## src/rtl/bconv_pkg.sv

```systemverilog
// Shared constants and width helpers for the binary-convolution row blocks.
package bconv_pkg;

  localparam int BCONV_TAPS   = 4;
  localparam int BCONV_ADDR_W = 12;
  localparam int BCONV_IDX_W  = 4;

  function automatic int bconv_clog2(input int n);
    int r;
    r = 0;
    while ((1 << r) < n) r++;
    return r;
  endfunction

  // neg_count spans 0..taps inclusive
  function automatic int bconv_cnt_w(input int taps);
    return bconv_clog2(taps + 1);
  endfunction

endpackage

```

## src/rtl/bconv_popcount.sv

```systemverilog
// Combinational population count of a TAPS-wide vector; shared by wider rows.
module bconv_popcount
  import bconv_pkg::*;
#(
  parameter int TAPS = BCONV_TAPS,
  localparam int CNT_W = bconv_cnt_w(TAPS)
) (
  input  logic [TAPS-1:0]  bits_in,
  output logic [CNT_W-1:0] count_out
);

  always_comb begin
    count_out = '0;
    for (int i = 0; i < TAPS; i++) begin
      count_out = count_out + CNT_W'(bits_in[i]);
    end
  end

endmodule

```

## src/rtl/bconv_tap_chain.sv

```systemverilog
// One binary-convolution row: serial weight chain, sign-bit data window and a
// registered count of negative products with its thresholded sign and tags.
module bconv_tap_chain
  import bconv_pkg::*;
#(
  parameter int TAPS   = BCONV_TAPS,
  parameter int ADDR_W = BCONV_ADDR_W,
  parameter int IDX_W  = BCONV_IDX_W,
  parameter int THRESH = TAPS / 2,
  localparam int CNT_W = bconv_cnt_w(TAPS)
) (
  input  logic              clock,
  input  logic              reset,
  input  logic              go,
  input  logic              in_valid,
  input  logic              data_in,
  input  logic              pipeline_idx_enable,
  input  logic [ADDR_W-1:0] write_addr_in,
  input  logic [IDX_W-1:0]  idx_in,
  input  logic              load_weight,
  input  logic              weight_in,
  output logic              weights_loaded,
  output logic              data_out,
  output logic              out_valid,
  output logic [CNT_W-1:0]  neg_count,
  output logic              negative_flag,
  output logic [ADDR_W-1:0] write_addr_out,
  output logic [IDX_W-1:0]  idx_out
);

  logic [TAPS-1:0]   w_q, w_d;
  logic [TAPS-1:0]   d_q, d_d;
  logic [TAPS-1:0]   v_q, v_d;
  logic [CNT_W-1:0]  wcnt_q, wcnt_d;
  logic [ADDR_W-1:0] tag_addr_q, tag_addr_d;
  logic [IDX_W-1:0]  tag_idx_q, tag_idx_d;
  logic [CNT_W-1:0]  neg_count_q, neg_count_d;
  logic              out_valid_q, out_valid_d;
  logic [ADDR_W-1:0] write_addr_out_q, write_addr_out_d;
  logic [IDX_W-1:0]  idx_out_q, idx_out_d;
  logic              loaded;
  logic [CNT_W-1:0]  pop_cnt;

  assign loaded = (wcnt_q == CNT_W'(TAPS));

  bconv_popcount #(.TAPS(TAPS)) u_popcount (
    .bits_in  (w_q ^ d_q),
    .count_out(pop_cnt)
  );

  always_comb begin
    w_d              = w_q;
    d_d              = d_q;
    v_d              = v_q;
    wcnt_d           = wcnt_q;
    tag_addr_d       = tag_addr_q;
    tag_idx_d        = tag_idx_q;
    neg_count_d      = neg_count_q;
    out_valid_d      = out_valid_q;
    write_addr_out_d = write_addr_out_q;
    idx_out_d        = idx_out_q;

    // Weight loading owns the edge; a reload after a full set flushes the window.
    if (load_weight) begin
      w_d[0] = weight_in;
      for (int i = 1; i < TAPS; i++) w_d[i] = w_q[i-1];
      if (loaded) begin
        wcnt_d = CNT_W'(1);
        v_d    = '0;
      end else begin
        wcnt_d = wcnt_q + CNT_W'(1);
      end
    end else if (go) begin
      d_d[0] = data_in;
      v_d[0] = in_valid;
      for (int i = 1; i < TAPS; i++) begin
        d_d[i] = d_q[i-1];
        v_d[i] = v_q[i-1];
      end
      if (pipeline_idx_enable) begin
        tag_addr_d = write_addr_in;
        tag_idx_d  = idx_in;
      end
      neg_count_d      = pop_cnt;
      out_valid_d      = (&v_q) & loaded;
      write_addr_out_d = tag_addr_q;
      idx_out_d        = tag_idx_q;
    end
  end

  always_ff @(posedge clock or negedge reset) begin
    if (!reset) begin
      w_q              <= '0;
      d_q              <= '0;
      v_q              <= '0;
      wcnt_q           <= '0;
      tag_addr_q       <= '0;
      tag_idx_q        <= '0;
      neg_count_q      <= '0;
      out_valid_q      <= 1'b0;
      write_addr_out_q <= '0;
      idx_out_q        <= '0;
    end else begin
      w_q              <= w_d;
      d_q              <= d_d;
      v_q              <= v_d;
      wcnt_q           <= wcnt_d;
      tag_addr_q       <= tag_addr_d;
      tag_idx_q        <= tag_idx_d;
      neg_count_q      <= neg_count_d;
      out_valid_q      <= out_valid_d;
      write_addr_out_q <= write_addr_out_d;
      idx_out_q        <= idx_out_d;
    end
  end

  assign weights_loaded = loaded;
  assign data_out       = d_q[TAPS-1];
  assign out_valid      = out_valid_q;
  assign neg_count      = neg_count_q;
  assign negative_flag  = int'(neg_count_q) > THRESH;
  assign write_addr_out = write_addr_out_q;
  assign idx_out        = idx_out_q;

endmodule
```

## config.mk

```make
export PLATFORM = asap7
export DESIGN_NAME = bconv_tap_chain
export DESIGN_NICKNAME = d
export VERILOG_FILES = /design/src/rtl/bconv_pkg.sv /design/src/rtl/bconv_popcount.sv /design/src/rtl/bconv_tap_chain.sv
export SDC_FILE = /design/constraint.sdc
export NUM_CORES = 1
export LEC_CHECK = 0
export ABC_AREA = 1
export BUFFER_PORTS_ARGS = -buffer_cell BUFx4_ASAP7_75t_R
export CORE_MARGIN = 0.5
export CORE_UTILIZATION = 26
export CORNER = BC
export DETAILED_ROUTE_END_ITERATION = 8
export PLACE_DENSITY = 0.56
export SYNTH_ARGS = -nofsm -noshare
export SYNTH_HDL_FRONTEND = slang
export SYNTH_SLANG_ARGS = --single-unit
```

## constraint.sdc

```tcl
# times in ps, capacitances in fF
create_clock -name clock -period 280 [get_ports clock]
set_input_delay 28 -clock clock [delete_from_list [all_inputs] [get_ports clock]]
set_output_delay 28 -clock clock [all_outputs]
set_load 3 [all_outputs]
```

* Word level (Yosys, flattened, before mapping)
Cells that the tools add are included.
** Cells by class
- Add/subtract/negate cells :: 4
- Order comparisons :: 1
- Equal/unequal tests :: 2
- Multiplexer cells :: 4
- Bitwise operators :: 3
- Reduce and logical (&&, ||, !) cells :: 5
** Operators by type and width (number)
- 2-to-1 mux 4 bit :: 3
- adder 3 x 1 -> 3 bit :: 2
- AND reduction 2 bit :: 2
- AND reduction 4 bit :: 1
- bitwise XOR 4 bit :: 1
- adder 3 x 1 -> 3 bit (second input constant) :: 1
- equality test 3 bit (second input constant) :: 1
- greater-than comparator 3 x 2 -> 1 bit (second input constant) :: 1
- 2-to-1 mux 3 bit :: 1
- AND reduction 3 bit :: 1
- adder 1 x 1 -> 2 bit :: 1
- inequality test 2 x 1 -> 1 bit (second input constant) :: 1
- nonzero test 2 bit :: 1
- AND 1 bit :: 1
- inverter 1 bit :: 1
** Word-level totals
- Flip-flop bits (word level) :: 51
- Bits of input ports :: 24
- Output and inout bits :: 23
- Word-level logic and storage cells :: 29

* Longest topological paths before layout
Gate-level depths: netlist of run 1.
- Word-level depth :: 4
- Mapped depth :: 7
- Depth with buffers taken out :: 6

* Cells and area by module
A second synthesis of run 1 with hierarchy kept.
** Unflattened totals
- Cell total of the unflattened synthesis :: 210
- Area total of the unflattened synthesis :: 34.540 um^2
** By module, submodules not included
- bconv_tap_chain :: instances 1, cells each 201, area an instance 33.490 um^2, sequential area each 19.333 um^2
- bconv_popcount :: instances 1, cells each 9, area an instance 1.050 um^2, sequential area each 0.000 um^2

* Worst setup path after synthesis of run 1
OpenSTA, ideal clock, no wires.
- Kind :: flip-flop to flip-flop
- From :: reg d_q[0]
- To :: reg neg_count_q[0], in the netlist neg_count[0]
- Setup time :: 14.7 ps
- Data arrival time :: 162.7 ps
- Required time :: 265.3 ps
- Slack :: 102.6 ps
- Cell stages (with the launch flop) :: 6
- Buffers on the path :: 0
- Period minus slack after synthesis :: 177.4 ps
- Cells stage by stage :: DFFASRHQNx1 -> XOR2x2 -> XOR2x2 -> FAx1 -> NOR2x1 -> AO21x2
** On the way
- Cells in the longest elaborated chain, start to end :: 4
** Ends and longest elaborated chain
- start, declared :: RTL line bconv_tap_chain.sv:32 : logic [TAPS-1:0] d_q, d_d;
- start signal, assigned :: RTL line bconv_tap_chain.sv:94 : d_q <= '0;
- start signal, assigned :: RTL line bconv_tap_chain.sv:105 : d_q <= d_d;
- bitwise XOR 4 bit :: RTL line bconv_tap_chain.sv:47 : .bits_in (w_q ^ d_q),
- adder 1 x 1 -> 2 bit :: RTL line bconv_popcount.sv:15 : count_out = count_out + CNT_W'(bits_in[i]);
- adder 3 x 1 -> 3 bit (2 in a row) :: RTL line bconv_popcount.sv:15
- end signal, assigned :: RTL line bconv_tap_chain.sv:110 : neg_count_q <= neg_count_d;
- end, declared :: RTL line bconv_tap_chain.sv:37 : logic [CNT_W-1:0] neg_count_q, neg_count_d;
No other way between the ends.
A chain may end at the register's enable or synchronous reset.

* Worst setup path after layout of run 1
- From :: reg wcnt_q[0]
- To :: out weights_loaded
** On the way
- Cells in the longest elaborated chain, start to end :: 1
** Ends and longest elaborated chain
- start, declared :: RTL line bconv_tap_chain.sv:34 : logic [CNT_W-1:0] wcnt_q, wcnt_d;
- start signal, assigned :: RTL line bconv_tap_chain.sv:107 : wcnt_q <= wcnt_d;
- equality test 3 bit :: RTL line bconv_tap_chain.sv:44 : assign loaded = (wcnt_q == CNT_W'(TAPS));
- end, declared :: RTL line bconv_tap_chain.sv:22 : output logic weights_loaded,
No other way between the ends.

==> impl_metrics.json, run 1 <==
{
  "grt_pass1_vias": 1977,
  "max_slew_margin_pct": 67.14,
  "p_clk_share_pct": 19.1,
  "p_leak_nw": 18.44,
  "r2r-start": "w_q[0]",
  "drt_wl_total_microns": 561,
  "clockRootBuffer": "BUFx4",
  "grt_pass1_wl_microns": 933,
  "diodes": 0,
  "syn_area_sq_um": 33.45,
  "cts_buffers": 5,
  "cts_sinks": 51,
  "ys_async_sr_fraction_pct": 100.0,
  "yosysMostFrequentCell": "DFFASRHQNx1",
  "hp-start": "load_weight",
  "finalSetupViolCount": 0,
  "cts_buffer_depth": 2,
  "path_class": "reg2out",
  "place_area_sq_um": 41.76,
  "die_y_microns": 12.34,
  "yosys-top-cells-count": "DFFASRHQNx1 (51), NOR2x1 (39), AO21x1 (26), INVx1 (26), AO21x2 (15)",
  "drive_above_1_share_pct": 32.60,
  "ir_worst_vdd_v": 0.008081,
  "hp-class": "in2reg",
  "r2r-end": "neg_count[0]",
  "swShare_pct": 35.08,
  "avgSynthCellArea_sq_um": 0.1648,
  "synth_area_leaders": "DFFASRHQNx1 (58%), NOR2x1 (10%), AO21x1 (6.8%), AO21x2 (4.6%), INVx1 (3.4%)",
  "gr-total-overflow": 0,
  "p_per_area_nw_per_um2": 17490,
  "grt_max_degree": 52,
  "p_switching_w": 0.0002711,
  "yosys_register_bits": 51,
  "core_sq_um": 124.9,
  "worstMarginPinSlew_ps": 105.2,
  "seq_area_frac_synth_pct": 57.80,
  "synth_top_cell_area_share_pct": 57.80,
  "clock_skew_ps": 3.830,
  "cts_tree": "built",
  "r2r_cells": 5,
  "cp_max_fo": 4,
  "route.detailed.drc": 0,
  "clk_latency_ps": 45,
  "dp_hpwl_microns": 385.5,
  "ys_types": 26,
  "layout_min_cycle_time_ps": 189.6,
  "firstDrtPassIters": 3,
  "postRouteAntennaNets": 0,
  "via_per_inst": 5.152,
  "p_int_w": 0.0005017,
  "nFillCells": 619,
  "htreeDepth": 2,
  "drv_cap": 0,
  "worstPathArrival_ps": 162,
  "wl_m4_microns": 45,
  "whs_ps": 6.008,
  "r2r_slack_ps": 92,
  "tns_ps": 0,
  "fin_nets": 343,
  "critPathRequiredTime_ps": 252,
  "fmax_mhz": 5274,
  "place.port_buffers": 46,
  "via_count": 2066,
  "drtIter0Drc": 41,
  "final_hold_viol_count": 0,
  "ys.flop_type": "DFFASRHQNx1",
  "rsz0062_at_grt": "no",
  "row_count": 41,
  "final_max_slew_viol_count": 0,
  "gp_congestion": 0.4899,
  "die_area_sq_um": 152.3,
  "wl_per_cell_microns": 1.399,
  "wl_m3_microns": 271,
  "design.portCount": 47,
  "cp-end-kind": "output port",
  "min_to": "w_q[2]",
  "track_usage_pct": 4.831,
  "pwr-share-comb_pct": 35.9,
  "synthCells": 203,
  "seq_power_share_pct": 45.0,
  "yosys_warnings": 1,
  "start_kind": "flip-flop",
  "initial_utilization_pct": 26.77,
  "cts.clk_slew.worst_paths_ps": 22,
  "wl_m2_microns": 230,
  "hold_depth": 2,
  "outcome": "complete, no violations",
  "areaGrowthSynthToFinish_pct": 32.13,
  "synth.largest_area_cell": "DFFASRHQNx1",
  "die_w_microns": 12.34,
  "fin_crit_sh_pct": 67.72,
  "stdcell_area_sq_um": 44.19
}
==> layout make-up <==
type / count / area (sq um) / area share, %
clock buffers: 6 / 0.5832 / 1.320
clock inverters: 2 / 0.3937 / 0.8908
inverters: 28 / 1.283 / 2.903
multi-input cells: 114 / 11.68 / 26.43
flip-flops and latches: 51 / 19.33 / 43.75
well taps: 82 / 2.391 / 5.411
tie cells: 51 / 2.231 / 5.048
repair buffers: 67 / 6.299 / 14.25
==> state kept, by name, indices dropped and copies added, names as in the netlist, 4 cells and up <==
name            cells
tag_addr_q         12
write_addr_out     12
d_q                 4
idx_out             4
tag_idx_q           4
v_q                 4
w_q                 4
==> cell usage in the layout (no fill, tap or decap), types with 2 or more instances in the layout <==
cell type,synthesis,final
AND2x2,2,2
AO21x1,26,26
AO21x2,15,15
AOI21x1,3,3
BUFx2,2,21
BUFx4,0,51
DFFASRHQNx1,51,51
INVx1,26,26
NAND2x1,4,4
NOR2x1,39,39
OAI21x1,7,7
OAI22x1,4,4
TIEHIx1,1,51
XOR2x2,6,6
==> worst max-delay path by stage <==
| stage | end | cells after the start | start |
|---|---|---|---|
| floorplan | neg_count[0] | 5 | d_q[0] |
| global placement | neg_count[0] | 5 | w_q[0] |
| detailed placement | neg_count[0] | 5 | w_q[0] |
| CTS | weights_loaded | 3 | wcnt_q[1] |
| global route | weights_loaded | 3 | wcnt_q[0] |
| finish | weights_loaded | 3 | wcnt_q[0] |
==> power groups by stage <==
stage	combinational [W]	sequential [W]	clock, W
after floorplan	0.000199	0.000351	0
after global placement	0.000271	0.000355	0
after detailed placement	0.000273	0.000356	0
after CTS	0.000280	0.000349	0.000151
after global routing	0.000291	0.000352	0.000159
final	0.000277	0.000348	0.000148
==> kinds of logic after synthesis <==
family	after synthesis	share of synthesized area [%]
XOR/XNOR	7	3.357
flip-flops	51	57.80
AND/OR/NAND/NOR	51	14.34
adder cells (fa/ha/maj)	1	0.6103
buffers and inverters	37	7.149
other	1	0.1308
AO/OA/AOI/OAI	55	16.61
==> stage by stage <==
step	cells	setup WS (ps)	util (%)	power, W
floorplan	253	102.6	-	0.0005493
global placement	373	96.01	33.42	0.0006262
detailed placement	373	94.39	33.42	0.0006289
CTS	400	88.84	35.31	0.0007797
global route	401	84.40	35.37	0.0008027
finish	401	90.38	35.37	0.0007728
==> timing repair <==
action / CTS / global route
hold buffers: 19 / 1
gates resized for setup: 0 / 0
setup buffers: 0 / 0
hold endpoints to repair: 22 / 1
==> critical path, cell delays in order (launching register included) <==
cell         delay (ps)
DFFASRHQNx1          58
NAND3x1              23
INVx1                13
BUFx4                23
==> per-layer routing <==
metal / global-route usage (%) / vias to the layer above / share of wire [%]
M1: - / 811 / -
M2: 11.16 / 1139 / 41
M3: 9.321 / 92 / 48
M4: 2.093 / 22 / 8.0
M5: 1.242 / 2 / 2.3
M6: 0 / 0 / 0
M7: 0 / - / 0
Power figures use the tool's default switching activity.
==> run 2, diff against run 1 <==
Clock period 280 ps to 180 ps, I/O delays scaled along.
==> run 2 against run 1 <==
Compared with the run above: critical path depth rose by 2; die area did not move; critical endpoint is now neg_count[0]; critical path type is now reg2reg; clock skew fell by 1.2 ps.
==> impl_metrics.json, run 2 (synthesis results as in run 1) <==
{
  "wl_m4_microns": 39,
  "r2r-end": "neg_count[0]",
  "postRouteAntennaNets": 0,
  "r2r_cells": 5,
  "cts_tree": "built",
  "r2r_slack_ps": 2,
  "route.detailed.drc": 0,
  "critPathRequiredTime_ps": 212,
  "cpPeakStageDelay_ps": 47,
  "path_class": "reg2reg",
  "initial_utilization_pct": 26.77,
  "p_leak_nw": 20.33,
  "worstMarginPinSlew_ps": 100.3,
  "fin_total_pwr_w": 0.001256,
  "swShare_pct": 33.49,
  "via_per_inst": 5.107,
  "place.port_buffers": 46,
  "fin_crit_sh_pct": 98.80,
  "fmax_mhz": 5623,
  "layout_min_cycle_time_ps": 177.8,
  "grt_pass1_wl_microns": 942,
  "crit_path_start": "w_q[1]",
  "final_max_slew_viol_count": 0,
  "seq_power_share_pct": 42.3,
  "hp-class": "in2reg",
  "path_cells": "XOR2x2 -> XOR2x2 -> FAx1 -> NOR2x1 -> AO21x2",
  "worst_path_most_repeated_cell": "XOR2x2",
  "pwr-share-comb_pct": 37.8,
  "areaGrowthSynthToFinish_pct": 38.84,
  "gp_congestion": 0.5000,
  "cp_max_fo": 3,
  "cts_buffers": 5,
  "design.portCount": 47,
  "max_slew_margin_pct": 68.67,
  "p_per_area_nw_per_um2": 27040,
  "p_switching_w": 0.0004206,
  "crit_end": "neg_count[0]",
  "start_kind": "flip-flop",
  "dp_hpwl_microns": 386.8,
  "ir_worst_vdd_v": 0.01086,
  "drv_cap": 0,
  "clk_latency_ps": 44,
  "drive_above_1_share_pct": 38.04,
  "gr-total-overflow": 0,
  "finalSetupViolCount": 0,
  "cp_slowest_cell": "DFFASRHQNx1",
  "final_hold_viol_count": 0,
  "p_int_w": 0.0008352,
  "worstSetupPathDepth": 5,
  "track_usage_pct": 4.832,
  "wl_per_cell_microns": 1.336,
  "drt_wl_total_microns": 573,
  "die_y_microns": 12.34,
  "grt_max_degree": 52,
  "rsz0062_at_grt": "yes",
  "path_buf_inv": 0,
  "drtIter0Drc": 34,
  "die_area_sq_um": 152.3,
  "worstPathArrival_ps": 210,
  "firstDrtPassIters": 2,
  "via_count": 2191,
  "diodes": 0,
  "die_w_microns": 12.34,
  "fin_nets": 372,
  "outcome": "complete, no violations",
  "cp-end-kind": "flip-flop",
  "clock_skew_ps": 2.654,
  "r2r-start": "w_q[1]",
  "path_delay_family": "XOR/XNOR gates",
  "cts_buffer_depth": 2,
  "final_util_pct": 37.17,
  "core_sq_um": 124.9,
  "wl_m2_microns": 237,
  "p_clk_share_pct": 19.9,
  "htreeDepth": 2,
  "cts.clk_slew.worst_paths_ps": 22,
  "clockRootBuffer": "BUFx4",
  "wl_m3_microns": 279,
  "grt_pass1_vias": 2134,
  "cts_sinks": 51,
  "row_count": 41,
  "final_cell_mix": "BUFx4 (51), DFFASRHQNx1 (51), TIEHIx1 (51)"
}
## run 2: changes by cell type in the layout (fill, tap and decap cells not counted), sizes merged
| cell | previous run | this run |
|---|---|---|
| CKINVDC | 1 | 0 |
| BUF | 73 | 102 |
## run 2: worst min-delay path by stage
stage	startpoint	to	slack [ps]	cells after the start
finish	write_addr_in[3]	tag_addr_q[3]	1	3
CTS	write_addr_in[8]	tag_addr_q[8]	0.008	3
global placement	in_valid	v_q[0]	38	3
global route	write_addr_in[3]	tag_addr_q[3]	0.05	3
floorplan	reset	d_q[0]	1	0
detailed placement	in_valid	v_q[0]	38	3
## run 2: worst register-to-register path: stages, from the launching register on
cell	delay, ps
DFFASRHQNx1	47
XOR2x2	32
XOR2x2	23
FAx1	41
NOR2x1	10
AO21x2	13
## run 2: area by class of cell
type / count / area [sq um]
fill: 591 / 78.50
sequential: 51 / 19.33
multi-input combinational: 114 / 11.68
timing repair buffer: 96 / 8.675
tap: 82 / 2.391
tie: 51 / 2.231
inverter: 28 / 1.283
clock buffer: 6 / 0.7436
clock inverter: 1 / 0.1021
## run 2: per-stage QoR
stage	setup WS (ps)	instance area, sq um	hold WS [ps]	cells	setup TNS (ps)
5_1_grt	-1.870	46.44	0.04828	429	-2.006
6_report	2.154	46.44	1.383	429	0
3_5_place_dp	4.309	42.49	37.89	380	0
3_3_place_gp	7.510	42.49	37.77	380	0
4_1_cts	0.2542	45.10	0.008112	411	0
2_1_floorplan	2.601	35.63	1.097	253	0
## run 2: what timing repair did
| action | in CTS | in global routing |
|---|---|---|
| hold buffers | 23 | 16 |
| pin swaps | 0 | 5 |
| gates resized for setup | 0 | 0 |
| setup buffers | 1 | 2 |
| endpoints found under the setup margin | 1 | 2 |
| hold endpoints to repair | 75 | 17 |
## run 2: power by group through the flow
stage / Clock, W / Sequential (W) / Combinational (W)
2_1_floorplan: 0 / 0.000546 / 0.000309
3_3_place_gp: 0 / 0.000549 / 0.000430
3_5_place_dp: 0 / 0.000550 / 0.000433
4_1_cts: 0.000256 / 0.000535 / 0.000456
5_1_grt: 0.000267 / 0.000537 / 0.000498
6_report: 0.000250 / 0.000531 / 0.000474
## run 2: per-layer routing
layer	GRT usage [%]	share of wire, %
M2	10.65	41
M3	9.627	49
M4	1.934	6.8
M5	1.573	3.0
M6	0	0
M7	0	0
==> run 3, diff against run 2 <==
Settings changed: RECOVER_POWER set to 100.
==> run 3 against run 2 <==
Compared with the run above: clock power about the same; utilization down 0.14 points; die area did not move; clock skew about the same; worst setup slack improved by 0.067 ps; critical path type unchanged.
==> impl_metrics.json, run 3 (synthesis results as in run 1) <==
{
  "seq_area_sq_um": 19.33,
  "placed_cells": 380,
  "fin_crit_sh_pct": 98.77,
  "fin_ws_ps": 2.221,
  "cts.clk_slew.worst_paths_ps": 22,
  "fin_nets": 372,
  "place.port_buffers": 46,
  "initial_utilization_pct": 26.77,
  "via_per_inst": 5.126,
  "hp-class": "in2reg",
  "drv_cap": 0,
  "final_max_slew_viol_count": 0,
  "diodes": 0,
  "cts_buffers": 5,
  "r2r-start": "w_q[1]",
  "worstSetupPathDepth": 5,
  "drive_above_1_share_pct": 38.04,
  "core_sq_um": 124.9,
  "nFillCells": 596,
  "final_hold_viol_count": 0,
  "grt_pass1_vias": 2134,
  "outcome": "complete, no violations",
  "path_buf_inv": 0,
  "layout.cells.non_filler": 429,
  "cts_buffer_depth": 2,
  "path_class": "reg2reg",
  "cts_sinks": 51,
  "areaGrowthSynthToFinish_pct": 38.32,
  "multi_input_area_sq_um": 11.68,
  "track_usage_pct": 4.832,
  "hold_depth": 3,
  "p_switching_w": 0.0004201,
  "p_leak_nw": 20.06,
  "clock_skew_ps": 2.690,
  "ir_worst_vdd_v": 0.01086,
  "layout_min_cycle_time_ps": 177.8,
  "r2r_cells": 5,
  "cts_tree": "built",
  "final_cell_mix": "DFFASRHQNx1 (51), TIEHIx1 (51), BUFx4 (50)",
  "pwr-share-comb_pct": 37.5,
  "start_kind": "flip-flop",
  "design.portCount": 47,
  "p_clk_share_pct": 20.0,
  "die_w_microns": 12.34,
  "die_area_sq_um": 152.3,
  "die_y_microns": 12.34,
  "tns_ps": 0,
  "drt_wl_total_microns": 574,
  "whs_ps": 1.352,
  "dpl_worst_slack_ps": 4.309,
  "clk_latency_ps": 44,
  "path_delay_family": "XOR/XNOR gates",
  "gr-total-overflow": 0,
  "cp_max_fo": 3,
  "seq_power_share_pct": 42.5,
  "drtIter0Drc": 34,
  "worstPathArrival_ps": 210,
  "fmax_mhz": 5625,
  "via_count": 2199,
  "cpPeakStageDelay_ps": 47,
  "gp_congestion": 0.5000,
  "critPathRequiredTime_ps": 212,
  "worstMarginPinSlew_ps": 170.5,
  "row_count": 41,
  "hp-start": "write_addr_in[3]",
  "max_slew_margin_pct": 46.72,
  "grt_max_degree": 52,
  "cp_slowest_cell": "DFFASRHQNx1",
  "dp_hpwl_microns": 386.8,
  "firstDrtPassIters": 2,
  "cp-end-kind": "flip-flop",
  "rsz0062_at_grt": "yes",
  "fin_total_pwr_w": 0.001251,
  "clockRootBuffer": "BUFx4",
  "swShare_pct": 33.59,
  "cts_resized": 0,
  "p_int_w": 0.0008305,
  "finalSetupViolCount": 0,
  "p_per_area_nw_per_um2": 27030,
  "route.detailed.drc": 0,
  "path_cells": "XOR2x2 -> XOR2x2 -> FAx1 -> NOR2x1 -> AO21x2",
  "worst_path_most_repeated_cell": "XOR2x2",
  "grt_pass1_wl_microns": 942,
  "postRouteAntennaNets": 0,
  "htreeDepth": 2,
  "crit_path_start": "w_q[1]",
  "wl_per_cell_microns": 1.338
}
## run 3: path summary, 6_finish.rpt
kind                                       to  slack (ps)
worst max-delay path             neg_count[0]           2
worst min-delay path            tag_addr_q[3]           1
worst max register to register   neg_count[0]           2
worst min register to register         v_q[1]          38
max in group asynchronous              d_q[3]         119
min in group asynchronous       tag_addr_q[8]          27
## run 3: through the flow
stage / util [%] / cell area [sq um]
after floorplan: - / 35.63
after global placement: 34.01 / 42.49
after detailed placement: 34.01 / 42.49
after CTS: 36.10 / 45.10
after global routing: 37.03 / 46.26
final: 37.03 / 46.26
## run 3: final cells by class
class                      instances  area share, %
tap                               82          5.169
clock inverter                     1         0.2206
timing repair buffer              96          18.37
tie                               51          4.822
sequential                        51          41.79
multi-input combinational        114          25.24
inverter                          28          2.773
clock buffer                       6          1.607
## run 3: worst reg2reg max path, delay by kind of cell, from the launching register on
kind / cells / stage delay [ps]
DFF: 1 / 47
and+or+nand+nor: 1 / 10
AOI/OAI and AO/OA: 1 / 13
adders and majority gates: 1 / 41
xor gates and xnor gates: 2 / 55
## run 3: power groups by stage
| stage | clock, W | combinational (W) | sequential, W |
|---|---|---|---|
| after floorplan | 0 | 0.000309 | 0.000546 |
| after global placement | 0 | 0.000430 | 0.000549 |
| after detailed placement | 0 | 0.000433 | 0.000550 |
| after CTS | 0.000256 | 0.000456 | 0.000535 |
| after global routing | 0.000267 | 0.000493 | 0.000537 |
| final | 0.000250 | 0.000469 | 0.000531 |
## run 3: per-layer routing
metal	GRT usage (%)	wire [microns]	up-vias	part of all wire (%)
M3	9.627	279	93	49
M5	1.573	17	0	3.0
M7	0	0	-	0
M4	1.934	40	28	7.0
M2	10.65	236	1210	41
M1	-	-	868	-
M6	0	0	0	0
## run 3: what timing repair did
item                                    CTS  global route
endpoints found under the hold margin    75            17
endpoints found under the setup margin    1             2
pin swaps                                 0             5
hold buffers                             23            16
setup buffers                             1             2
gates cloned                              0             0
